<file path="config.mk">
export PLATFORM = asap7
export DESIGN_NAME = video_timing_gen
export DESIGN_NICKNAME = d
export VERILOG_FILES = /design/src/rtl/video_timing_gen.sv
export SDC_FILE = /design/constraint.sdc
export NUM_CORES = 1
export LEC_CHECK = 0
export BUFFER_PORTS_ARGS = -buffer_cell BUFx2_ASAP7_75t_R
export CAP_MARGIN = 20
export CORE_UTILIZATION = 55
export CORNER = WC
export CTS_BUF_LIST = BUFx4_ASAP7_75t_R
export CTS_CLUSTER_SIZE = 10
export DETAILED_ROUTE_END_ITERATION = 8
export MAX_ROUTING_LAYER = M5
export PLACE_DENSITY = 0.83
export SYNTH_ARGS = -nofsm -noshare
export SYNTH_HDL_FRONTEND = slang
export SYNTH_SLANG_ARGS = --single-unit
</file>
<file path="constraint.sdc">
# times in ps, capacitances in fF
create_clock -name i_clk -period 620 [get_ports i_clk]
set_clock_uncertainty 5 [all_clocks]
set_input_delay 62 -clock i_clk [delete_from_list [all_inputs] [get_ports i_clk]]
set_output_delay 62 -clock i_clk [all_outputs]
set_load 5 [all_outputs]
</file>
<file path="src/rtl/video_timing_gen.sv">
// Raster timing generator: sync/blank decode, viewport byte-fetch strobes and
// text-row counters for an NTSC/PAL display, format switch applied per frame.
module video_timing_gen #(
  parameter int H_TOTAL      = 458,
  parameter int HSYNC_COLS   = 28,
  parameter int V_TOTAL_NTSC = 262,
  parameter int V_TOTAL_PAL  = 312,
  parameter int VSYNC_ROWS   = 8,
  parameter int BLANK_COLS   = 38,
  parameter int PORT_X       = 129,
  parameter int PORT_W       = 256,
  parameter int PORT_Y_NTSC  = 63,
  parameter int PORT_Y_PAL   = 88,
  parameter int PORT_H       = 192,
  parameter int PRELOAD_LEAD = 8,
  parameter int CHAR_ROWS    = 12,
  parameter int BLINK_BIT    = 4
) (
  input  logic       i_clk,
  input  logic       i_reset,
  input  logic       i_format,
  input  logic [1:0] i_mode,
  output logic       o_hsn,
  output logic       o_fsn,
  output logic [1:0] o_active,
  output logic       o_preload,
  output logic       o_byte_strobe,
  output logic [5:0] o_byte_idx,
  output logic [7:0] o_line_idx,
  output logic [3:0] o_char_line,
  output logic       o_rowclear,
  output logic       o_frame_start,
  output logic       o_blink
);

  localparam int FETCH_X  = PORT_X - PRELOAD_LEAD;
  localparam int PORT_X_E = PORT_X + PORT_W;

  logic [8:0] r_col;
  logic [8:0] r_row;
  logic       r_fmt;
  logic [1:0] r_mode;
  logic [5:0] r_byteIdx;
  logic [7:0] r_lineIdx;
  logic [7:0] r_frameCnt;
  logic [3:0] r_charLine;

  logic [9:0] w_row;
  logic [9:0] w_nextRow;
  logic [9:0] w_vTot;
  logic [9:0] w_portY;
  logic [9:0] w_portYEnd;
  logic [9:0] w_fetchOff;
  logic       w_lineEnd;
  logic       w_frameEnd;
  logic       w_vpRow;
  logic       w_vpCol;
  logic       w_nextVpRow;
  logic       w_onPitch;
  logic       w_strobe;
  logic [5:0] w_lastIdx;

  // Row comparisons run at 10 bits so port_y + PORT_H never wraps.
  assign w_row       = {1'b0, r_row};
  assign w_vTot      = r_fmt ? 10'(V_TOTAL_PAL) : 10'(V_TOTAL_NTSC);
  assign w_portY     = r_fmt ? 10'(PORT_Y_PAL) : 10'(PORT_Y_NTSC);
  assign w_portYEnd  = w_portY + 10'(PORT_H);
  assign w_lineEnd   = (r_col == 9'(H_TOTAL - 1));
  assign w_frameEnd  = w_lineEnd && (w_row == w_vTot - 10'd1);
  assign w_nextRow   = w_frameEnd ? 10'd0 : w_row + 10'd1;
  assign w_vpRow     = (w_row >= w_portY) && (w_row < w_portYEnd);
  assign w_nextVpRow = (w_nextRow >= w_portY) && (w_nextRow < w_portYEnd);
  assign w_vpCol     = ({1'b0, r_col} >= 10'(PORT_X)) && ({1'b0, r_col} < 10'(PORT_X_E));
  assign w_fetchOff  = {1'b0, r_col} - 10'(FETCH_X);

  always_comb begin
    w_onPitch = (w_fetchOff % 10'(PORT_W / 32)) == 10'd0;
    w_lastIdx = 6'd31;
    case (r_mode)
      2'b01: begin
        w_onPitch = (w_fetchOff % 10'(PORT_W / 16)) == 10'd0;
        w_lastIdx = 6'd15;
      end
      2'b10: begin
        w_onPitch = (w_fetchOff % 10'(PORT_W / 8)) == 10'd0;
        w_lastIdx = 6'd7;
      end
      default: ;
    endcase
  end

  assign w_strobe = w_vpRow && (r_col >= 9'(FETCH_X)) && (w_fetchOff < 10'(PORT_W)) && w_onPitch;

  always_ff @(posedge i_clk or posedge i_reset) begin
    if (i_reset) begin
      r_col      <= 9'd0;
      r_row      <= 9'd0;
      r_fmt      <= 1'b0;
      r_mode     <= 2'b00;
      r_byteIdx  <= 6'd0;
      r_lineIdx  <= 8'd0;
      r_charLine <= 4'd0;
      r_frameCnt <= 8'd0;
    end else begin
      if (r_col == 9'd0) r_mode <= i_mode;
      if (w_lineEnd) begin
        r_col     <= 9'd0;
        r_row     <= w_nextRow[8:0];
        r_byteIdx <= 6'd0;
        if (w_nextRow == w_portY) begin
          r_lineIdx  <= 8'd0;
          r_charLine <= 4'd0;
        end else if (w_nextVpRow) begin
          r_lineIdx  <= r_lineIdx + 8'd1;
          r_charLine <= (r_charLine == 4'(CHAR_ROWS - 1)) ? 4'd0 : r_charLine + 4'd1;
        end
        // Format only takes effect on a frame boundary.
        if (w_frameEnd) begin
          r_fmt      <= i_format;
          r_frameCnt <= r_frameCnt + 8'd1;
        end
      end else begin
        r_col <= r_col + 9'd1;
        if (w_strobe && (r_byteIdx != w_lastIdx)) r_byteIdx <= r_byteIdx + 6'd1;
      end
    end
  end

  assign o_hsn         = (r_col >= 9'(HSYNC_COLS));
  assign o_fsn         = (r_row >= 9'(VSYNC_ROWS));
  assign o_active      = (!o_fsn || (r_col < 9'(BLANK_COLS))) ? 2'b00 :
                         (w_vpRow && w_vpCol) ? 2'b11 : 2'b10;
  assign o_preload     = w_strobe && (w_fetchOff == 10'd0);
  assign o_byte_strobe = w_strobe;
  assign o_byte_idx    = r_byteIdx;
  assign o_line_idx    = r_lineIdx;
  assign o_char_line   = r_charLine;
  assign o_rowclear    = (r_col == 9'd0) && w_vpRow && (w_row != w_portY) && (r_charLine == 4'd0);
  assign o_frame_start = (r_col == 9'd0) && (r_row == 9'd0);
  assign o_blink       = r_frameCnt[BLINK_BIT];

endmodule
</file>
# After elaboration in Yosys (flattened, before gate mapping)
# Cells that the tools add are included.
[word_totals] latchBits=0 rom_bits=0 mem_bits_rw=0 output_inout_bits=27 n_memories=0 ff_bits=47 elab_cells=78 in_bits=5
[classes] div=0 n_eq_ne=8 n_lt_le_gt_ge=11 n_shift=0 muxes=15 n_reduce_logical=27 addsub=9 n_mul=0 n_bitwise=0
[op_table] op="$logic_not 10->1" count=4
[op_table] op="$logic_not 9->1" count=2
[op_table] op="$mux 6" count=3
[op_table] op="$add 8x1->8 const B" count=2
[op_table] op="$mux 8" count=2
[op_table] op="$logic_and 1x1->1" count=14
[op_table] op="$mux 4" count=3
[op_table] op="$add 9x1->10 const B" count=1
[op_table] op="$eq 10x7->1" count=1
[op_table] op="$eq 9x10->1" count=1
[op_table] op="$ge 10x7->1" count=1
[op_table] op="$lt 10x9->1" count=1
[op_table] op="$lt 10x9->1 const B" count=1
[op_table] op="$mux 10" count=1
[op_table] op="$pmux 5 s2" count=1
[op_table] op="$sub 9x1->10 const B" count=1
[op_table] op="$sub 9x7->10 const B" count=1
[op_table] op="$add 7x8->9 const B" count=1
[op_table] op="$add 9x1->9 const B" count=1
[op_table] op="$eq 9x9->1 const B" count=1
[op_table] op="$ge 9x4->1 const B" count=1
[op_table] op="$ge 9x5->1 const B" count=1
[op_table] op="$ge 9x7->1" count=1
[op_table] op="$ge 9x7->1 const B" count=1
[op_table] op="21 further kinds" count=23

# Depth between registers and ports, before layout
# Gate-level depths: netlist of run 1.
[logic_depth] word_depth=10 depth_mapped=12 mapped_depth_nobuf=8

# Least setup slack after synthesis of run 1
# No wires, ideal clock.
[synth_path] kind="flip-flop to flip-flop" startpoint="register r_row[4]" endpoint="register r_charLine[0], in the netlist o_char_line[0]" setup_ps=34.6 t_required_ps=580.4 path_stages_with_launch=13 path_slack_ps=-0.5 arrival_ps=580.9 period_less_slack_ps=620.5 n_path_buf=4 cell_sequence="DFFASRHQNx1 BUFx6f OR5x1 BUFx6f XNOR2x1 OR2x2 OR2x2 AO222x2 AOI221x1 BUFx6f BUFx12f AND3x1 AO21x2"
[synth_via] elab_chain_len=7 word_cells_on_any_way=11 cone_classes="add/sub (1); order compare (2); eq/ne (2); mux (2); reduce/logical (4)"
[synth_rtl] item="from (decl)" line_no="40" source="logic [8:0] r_row;"
[synth_rtl] item="from (signal assigned)" line_no="108" source="r_row <= w_nextRow[8:0];"
[synth_rtl] item="parallel branches: the longest is 2 deep, another holds $add 9x1->10"
[synth_rtl] item="$mux 10 *" line_no="70" source="assign w_nextRow = w_frameEnd ? 10'd0 : w_row + 10'd1;"
[synth_rtl] item="$ge 10x7->1 / $lt 10x9->1 (equally long branches)" line_no="72" source="assign w_nextVpRow = (w_nextRow >= w_portY) && (w_nextRow < w_portYEnd);"
[synth_rtl] item="$logic_and 1x1->1" line_no="72"
[synth_rtl] item="$reduce_bool 2->1 (no line)"
[synth_rtl] item="$reduce_and 2->1 (no line)"
[synth_rtl] item="to (signal assigned)" line_no="115" source="r_charLine <= (r_charLine == 4'(CHAR_ROWS - 1)) ? 4'd0 : r_charLine + 4'd1;"
[synth_rtl] item="to (decl)" line_no="46" source="logic [3:0] r_charLine;"
# Mark *: on every way between the ends.
# A chain may end at the register's enable or synchronous reset.

# Worst setup path in the final report of run 1
[layout_path] startpoint="register r_row[0]" endpoint="register r_lineIdx[0], in the netlist o_line_idx[0]"
[layout_via] elab_chain_len=7 word_cells_on_any_way=11 cone_classes="add/sub (1); order compare (2); eq/ne (2); mux (2); reduce/logical (4)"
[layout_rtl] item="parallel branches: the longest is 2 deep, another holds $add 9x1->10"
[layout_rtl] item="$mux 10 *" line_no="70"
[layout_rtl] item="$ge 10x7->1 / $lt 10x9->1 (equally long branches)" line_no="72"
[layout_rtl] item="$logic_and 1x1->1" line_no="72"
[layout_rtl] item="$reduce_bool 2->1 (no line)"
[layout_rtl] item="$reduce_and 2->1 (no line)"
[layout_rtl] item="to (signal assigned)" line_no="114" source="r_lineIdx <= r_lineIdx + 8'd1;"
[layout_rtl] item="to (decl)" line_no="44" source="logic [7:0] r_lineIdx;"
# Marks and branches as above.

==> results of run 1 <==
## stage by stage
step	area, µm²	total power [mW]	instances	utilization, %	TNS, ps
floorplan	46.5	0.0429	377	-	0
global placement	50.1	0.0437	472	62.7	0
detailed placement	50.1	0.0437	472	62.7	0
CTS	51.1	0.0789	483	64.0	0
global route	51.7	0.0814	490	64.7	-9.75
finish	51.7	0.0786	490	64.7	0
## layout make-up
cell class	count	share of cell area, %
flip-flops and latches	44	32.3
well taps	66	3.72
multi-input cells	219	45.5
tie cells	44	3.72
clock buffers	5	0.987
repair buffers	69	9.96
inverters	40	3.41
clock inverters	3	0.451
## routing by layer
layer	GRT usage (%)	vias up
M7	-	-
M6	-	0
M5	1.82	0
M4	2.12	23
M3	16.9	195
M2	19.5	1822
M1	-	1273
## critical path, delay by kind of cell, from the launching register on
family                 cells  cell delay (ps)
flip-flops                 1              101
AO/OA/AOI/OAI              3              134
AND/OR/NAND/NOR            4              209
buffers and inverters      2               91
XOR/XNOR                   1               41
## final timing paths
kind                       depth (start not counted)  slack (ps)        endpoint
max reg2reg                                       10          11   o_line_idx[0]
min reg2reg                                        1          85  o_char_line[3]
max                                               10          11   o_line_idx[0]
max in group asynchronous                          3         444        r_row[3]
min in group asynchronous                          2          14  o_char_line[3]
min                                                2           5           r_fmt
## cell families (layout without fill, tap and decap cells)
| group | count (synthesis) | count (layout) |
|---|---|---|
| DFF | 44 | 44 |
| buffers and inverters | 70 | 117 |
| other | 1 | 44 |
| AOI/OAI and AO/OA | 71 | 71 |
| xor gates and xnor gates | 20 | 20 |
| and+or+nand+nor | 128 | 128 |
## state kept, by name, indices dropped and copies added, names as in the netlist
signal and flops:
r_row 9, o_byte_idx 6, r_col 9, r_frameCnt 5
o_char_line 4, o_line_idx 8, r_mode 2, r_fmt 1
## cells in the mapped netlist (2+ instances only)
cell / instances / share of area, %
AND2x2_ASAP7_75t_R: 18 / 3.5
AND3x1_ASAP7_75t_R: 20 / 3.9
AND4x1_ASAP7_75t_R: 9 / 2.1
AND5x1_ASAP7_75t_R: 5 / 1.3
AO21x1_ASAP7_75t_R: 16 / 3.1
AO32x1_ASAP7_75t_R: 7 / 1.8
AOI21x1_ASAP7_75t_R: 2 / 0.52
AOI22x1_ASAP7_75t_R: 2 / 0.65
BUFx2_ASAP7_75t_R: 18 / 2.9
BUFx3_ASAP7_75t_R: 8 / 1.6
BUFx6f_ASAP7_75t_R: 3 / 0.98
DFFASRHQNx1_ASAP7_75t_R: 44 / 37
INVx1_ASAP7_75t_R: 40 / 3.9
NAND2x1_ASAP7_75t_R: 15 / 2.9
NAND3x1_ASAP7_75t_R: 2 / 0.72
NOR2x1_ASAP7_75t_R: 14 / 2.7
NOR3x1_ASAP7_75t_R: 2 / 0.72
OA211x2_ASAP7_75t_R: 8 / 2.1
OA21x2_ASAP7_75t_R: 10 / 2.3
OAI21x1_ASAP7_75t_R: 17 / 4.4
OAI22x1_ASAP7_75t_R: 4 / 1.3
OR2x2_ASAP7_75t_R: 8 / 1.6
OR3x1_ASAP7_75t_R: 24 / 4.7
OR4x1_ASAP7_75t_R: 8 / 1.8
XNOR2x2_ASAP7_75t_R: 11 / 4.0
XOR2x2_ASAP7_75t_R: 8 / 2.9
## power groups by stage
stage / sequential (mW) / clock (mW) / combinational [mW]
detailed placement: 0.0391 / 0 / 0.00466
finish: 0.0378 / 0.0358 / 0.00492
CTS: 0.0378 / 0.0364 / 0.00467
global placement: 0.0391 / 0 / 0.00465
global route: 0.0378 / 0.0383 / 0.00529
floorplan: 0.0391 / 0 / 0.00389
## timing repair
action                                  CTS  global route
endpoints found under the setup margin    4            11
hold buffers                              0             2
cloned                                    0             1
setup buffers                             3             4
hold endpoints to repair                  0             2
gates resized for setup                   3             5
pin swaps                                 1             2
==> reports/qor.yml, run 1 <==
final_layout_size_suffix_gt1_share_pct: 34.9
die_width_um: 11.0
yosys.area_share.adder_pct: 0
fill_cells: 424
grt_first_pass_wirelength_mm: 1.36
htree_num_levels: 2
timing.critical_path.from_type: "flip-flop"
wire_per_inst_um: 1.66
syn_avg_cell_area_um2: 0.134
grt_overflow_total: 0
synth_compound_gate_area_share_pct: 18.0
fin_hold_ws_ps: 5.36
clock-sinks: 44
port_buffers: 31
post_synth_instance_area_um2: 44.6
cts_made_buffers: 5
max_freq_mhz: 1640
power.clock.fraction_pct: 45.6
fp-row-count: 33
dr_total_vias: 3313
synth_comb_area_leader: "simple AND/OR/NAND/NOR gates"
design.portCount: 32
finalWorstPathRequiredPeriod_ps: 609
first_global_vias: 2981
synth.yosys.seq_area_share_pct: 37.4
topmost_layer_with_routed_signal_wires: "M5"
critPathRequiredTime_ps: 673
cts_max_path_buffers: 2
drtAntennaViolNets: 0
path_class: "flip-flop to flip-flop"
postSynthRegisterBits: 44
initial_drc_count: 51
vias_per_cell: 6.76
layout.cells.most_common: "BUFx2_ASAP7_75t_R"
asyncSetResetFlopFracSynth_pct: 100
worstMarginPinSlew_ps: 190
outcome: "complete, no violations"
logic_pwr_share_pct: 6.3
yosys.area_share.simple_pct: 27.3
timing.critical_path.arrival_ps: 662
grt_use_total_pct: 10.8
layout_setup_ws_ps: 10.8
p_int_mw: 0.0519
critical_path.slowest_cell: "DFFASRHQNx1_ASAP7_75t_R"
power.leakage_nw: 655
most-common-layout-cells: "BUFx2_ASAP7_75t_R, DFFASRHQNx1_ASAP7_75t_R, TIEHIx1_ASAP7_75t_R"
max_ir_drop_vdd_uv: 891
initial_utilization_pct: 55.9
grt_start_max_net_pins: 29
ff_latch_area_um2: 16.7
clk_root_buffer_cell: "BUFx4_ASAP7_75t_R"
wirelength_um: 813
class_of_the_most_critical_hold_timing_path: "primary input to flip-flop"
preCtsSetupSlack_ps: 12.9
setup_viol: 0
synthesis.instances: 334
critical-path-top-cell-by-count: "OR2x2_ASAP7_75t_R"
m3_wirelength_um: 412
crit_path_cell_trace: "OR5x1 -> BUFx2 -> XNOR2x1 -> OR2x2 -> OR2x2 -> AO222x2 -> AOI221x1 -> BUFx3 -> AND3x1 -> AO21x1"
layout.nets: 428
swShare_pct: 33.2
drcViolationCount: 0
pwr_density_cell_mw_per_mm2: 1520
share_seq_of_total_power_pct: 48.1
gp_congestion: 0.580
first_pass_iters: 3
wire_length_the_detailed_router_placed_on_m2_um: 306
yosys_warnings: 1
route.m4.wl_um: 79
worst_slew_margin_rel_pct: 40.6
finalCritPeriodShare_pct: 98.3
design.core.area_um2: 79.9
setup.worst_path.end_class: "flip-flop"
detailedPlacementHpwl_um: 621
timing.critical_path.slowest_cell_delay_ps: 101
crit_path_max_fanout: 5
final_max_slew_viol_count: 0
worst_r2r_startpoint: "r_row[0]"
num_antenna_cells: 0
synthDistinctLibCells: 37
power_switching_mw: 0.0261
cts_tree: "done"
final_hold_viol_count: 0
design.die.area_um2: 121
post_synth_xor_area_fraction_pct: 7.22
critPathLaunch: "r_row[0]"
drv.max_cap_violation_count: 0
syn_to_final_growth_pct: 15.8
clkLatencyLatePin_ps: 84
multi_input_area_um2: 23.5
die_height_um: 11.0
synth-main-ff-cell: "DFFASRHQNx1_ASAP7_75t_R"
clk_pin_slew_ps: 41
hp-start: "i_format"
(Power assumes the default switching activity.)
==> inputs of run 2 (changes only) <==
CORE_MARGIN = 0.5   (was not set)
==> run 2 against run 1 <==
  * Clock power hardly changed
  * Setup slack improved by 1.2 ps
  * Critical path depth down 3
  * Sequential share of layout area rose by 0.22 points
  * Largest cell class unchanged
  * Via count is essentially flat
  * Core utilization is 0.44 points lower
  * Non-clock buffer count down 6
  * Cell area is 0.68% lower
  * Global-route usage increased by 2.4 points
  * Count of clock-buffer cells in the layout increased by 1
  * Fmax rose by 0.20%
  * Critical path type is now flip-flop to output pin
  * Wire length decreased by 3.4%
==> reports/qor.yml, run 2 (synthesis results as in run 1) <==
outcome: "complete, no violations"
max_ir_drop_vdd_uv: 797  # -11%
timing.critical_path.arrival_ps: 541  # -121 ps
drtAntennaViolNets: 0  # unchanged
num_antenna_cells: 0  # unchanged
crit_path_cell_trace: "BUFx2 -> OA211x2 -> AO32x1 -> AO22x2 -> AND2x2 -> AND4x1 -> BUFx3"
fin_hold_ws_ps: 4.63  # -0.726 ps
most-common-layout-cells: "BUFx2_ASAP7_75t_R, DFFASRHQNx1_ASAP7_75t_R, TIEHIx1_ASAP7_75t_R"
setup_viol: 0  # unchanged
power.leakage_nw: 646  # -1.3%
finish.utilization_pct: 64.3  # -0.44 points
final_max_slew_viol_count: 0  # unchanged
drv.max_cap_violation_count: 0  # unchanged
preCtsSetupSlack_ps: 13.8  # +0.917 ps
cts_max_path_buffers: 2  # unchanged
critPathRequiredTime_ps: 553  # -120 ps
crit_path_max_fanout: 6  # +1
timing.critical_path.from_type: "flip-flop"
layout.cells.most_common: "BUFx2_ASAP7_75t_R"
cts_made_buffers: 5  # unchanged
timing.critical_path.slowest_cell_delay_ps: 126  # +26 ps
die_width_um: 10.0  # -9.1%
grt_first_pass_wirelength_mm: 1.33  # -1.8%
worstMarginPinSlew_ps: 178  # -11.7 ps
path_class: "flip-flop to output pin"
initial_drc_count: 80  # +57%
clk_pin_slew_ps: 38  # -3 ps
first_global_vias: 2996  # +0.50%
wirelength_um: 785  # -3.4%
grt_start_max_net_pins: 27  # -6.9%
design.portCount: 32  # unchanged
design.core.area_um2: 79.9  # unchanged
final_hold_viol_count: 0  # unchanged
dr_total_vias: 3314  # +0.030%
vias_per_cell: 6.85  # +1.3%
class_of_the_most_critical_hold_timing_path: "primary input to flip-flop"
final_layout_size_suffix_gt1_share_pct: 34.2  # -0.70 points
clock-sinks: 44  # unchanged
max_freq_mhz: 1640  # +0.20%
grt_use_total_pct: 13.2  # +2.4 points
fin_total_pwr_mw: 0.0787  # +0.21%
first_pass_iters: 4  # +1
grt_overflow_total: 0  # unchanged
wire_per_inst_um: 1.62  # -2.2%
die_height_um: 10.0  # -9.1%
gp_congestion: 0.593  # +2.1%
finalWorstPathRequiredPeriod_ps: 608  # -1.19 ps
critical_path.slowest_cell: "DFFASRHQNx1_ASAP7_75t_R"
drcViolationCount: 0  # unchanged
layout.nets: 422  # -1.4%
design.die.area_um2: 100  # -17%
worst_slew_margin_rel_pct: 44.3  # +3.7 points
finalCritPeriodShare_pct: 98.1  # -0.19 points
clkLatencyLatePin_ps: 82  # about the same
cts_tree: "done"
rsz0062_at_grt: "yes"
port_buffers: 31  # unchanged
pwr_density_cell_mw_per_mm2: 1530  # +0.89%
setup.worst_path.end_class: "output pin"
fill_cells: 414  # -2.4%
timing.critical_path.max_delay_family: "compound AO/OA/AOI/OAI gates"
syn_to_final_growth_pct: 15.1
detailedPlacementHpwl_um: 604  # -2.7%
layout_setup_ws_ps: 12.0  # +1.19 ps
htree_num_levels: 2  # unchanged
clk_root_buffer_cell: "BUFx4_ASAP7_75t_R"
cp_num_buf_inv: 2  # unchanged
initial_utilization_pct: 55.9  # unchanged
fp-row-count: 33  # unchanged
==> run 2: cell count changes in the layout (fill, tap and decap cells not counted) <==
cell | before | now
BUFx6f_ASAP7_75t_R | 0 | 1
INVx5_ASAP7_75t_R | 1 | 0
BUFx3_ASAP7_75t_R | 8 | 7
AND3x1_ASAP7_75t_R | 20 | 19
BUFx2_ASAP7_75t_R | 61 | 55
INVx3_ASAP7_75t_R | 1 | 0
AND3x2_ASAP7_75t_R | 0 | 1
INVx4_ASAP7_75t_R | 0 | 1
BUFx4_ASAP7_75t_R | 5 | 6
==> run 2: worst paths after layout <==
path	from	endpoint	slack (ps)	cells after the start
max in group asynchronous	i_reset	r_frameCnt[0]	439	3
max reg2reg	r_row[3]	o_char_line[0]	16	10
min	i_mode[0]	r_mode[0]	5	2
min reg2reg	o_char_line[3]	o_char_line[3]	86	1
min in group asynchronous	i_reset	r_col[1]	11	2
max	r_row[5]	o_preload	12	7
==> run 2: timing repair <==
action,CTS,global route
pin swaps,1,1
resized for setup,5,4
setup buffers,1,3
hold buffers,0,0
setup endpoints to repair,2,10
==> run 2: routing by layer <==
metal  vias to the layer above  part of all wire (%)  track usage [%]  wire (µm)
M7                           -                     0                -          0
M6                           0                     0                -          0
M5                           0                   2.0             2.35         16
M4                          24                   9.3             1.69         73
M3                         229                    51             20.6        404
M2                        1801                    37             24.9        290
M1                        1260                     -                -          -
==> run 2: where the power goes <==
| group | leakage, nW | switching, mW | internal [mW] |
|---|---|---|---|
| clock network | 12.0 | 0.0214 | 0.0147 |
| logic | 549 | 0.00323 | 0.00100 |
| registers | 84.2 | 0.000190 | 0.0376 |
==> run 2: final cells by class <==
cell class | instances | area, µm² | share of cell area, %
Multi-Input combinational cell | 219 | 23.5 | 45.8
Sequential cell | 44 | 16.7 | 32.5
Timing Repair Buffer | 63 | 4.77 | 9.29
Tap cell | 66 | 1.92 | 3.75
Tie cell | 44 | 1.92 | 3.75
Inverter | 40 | 1.76 | 3.44
Clock buffer | 6 | 0.612 | 1.19
Clock inverter | 2 | 0.146 | 0.284
==> run 2: worst reg2reg max path: stages, from the launching register on <==
cell,delay (ps)
DFFASRHQNx1_ASAP7_75t_R,99
OR5x1_ASAP7_75t_R,87
BUFx3_ASAP7_75t_R,37
XNOR2x1_ASAP7_75t_R,41
OR2x2_ASAP7_75t_R,46
OR2x2_ASAP7_75t_R,39
AO222x2_ASAP7_75t_R,65
AOI221x1_ASAP7_75t_R,35
BUFx3_ASAP7_75t_R,53
AND3x1_ASAP7_75t_R,44
AO21x2_ASAP7_75t_R,25
==> run 2: per-stage QoR <==
step | cells | setup TNS [ps] | cell area (µm²)
4_1_cts | 481 | 0 | 51.0
2_1_floorplan | 377 | 0 | 46.5
3_5_place_dp | 472 | 0 | 50.1
6_report | 484 | 0 | 51.3
5_1_grt | 484 | -2.46 | 51.3
3_3_place_gp | 472 | 0 | 50.1
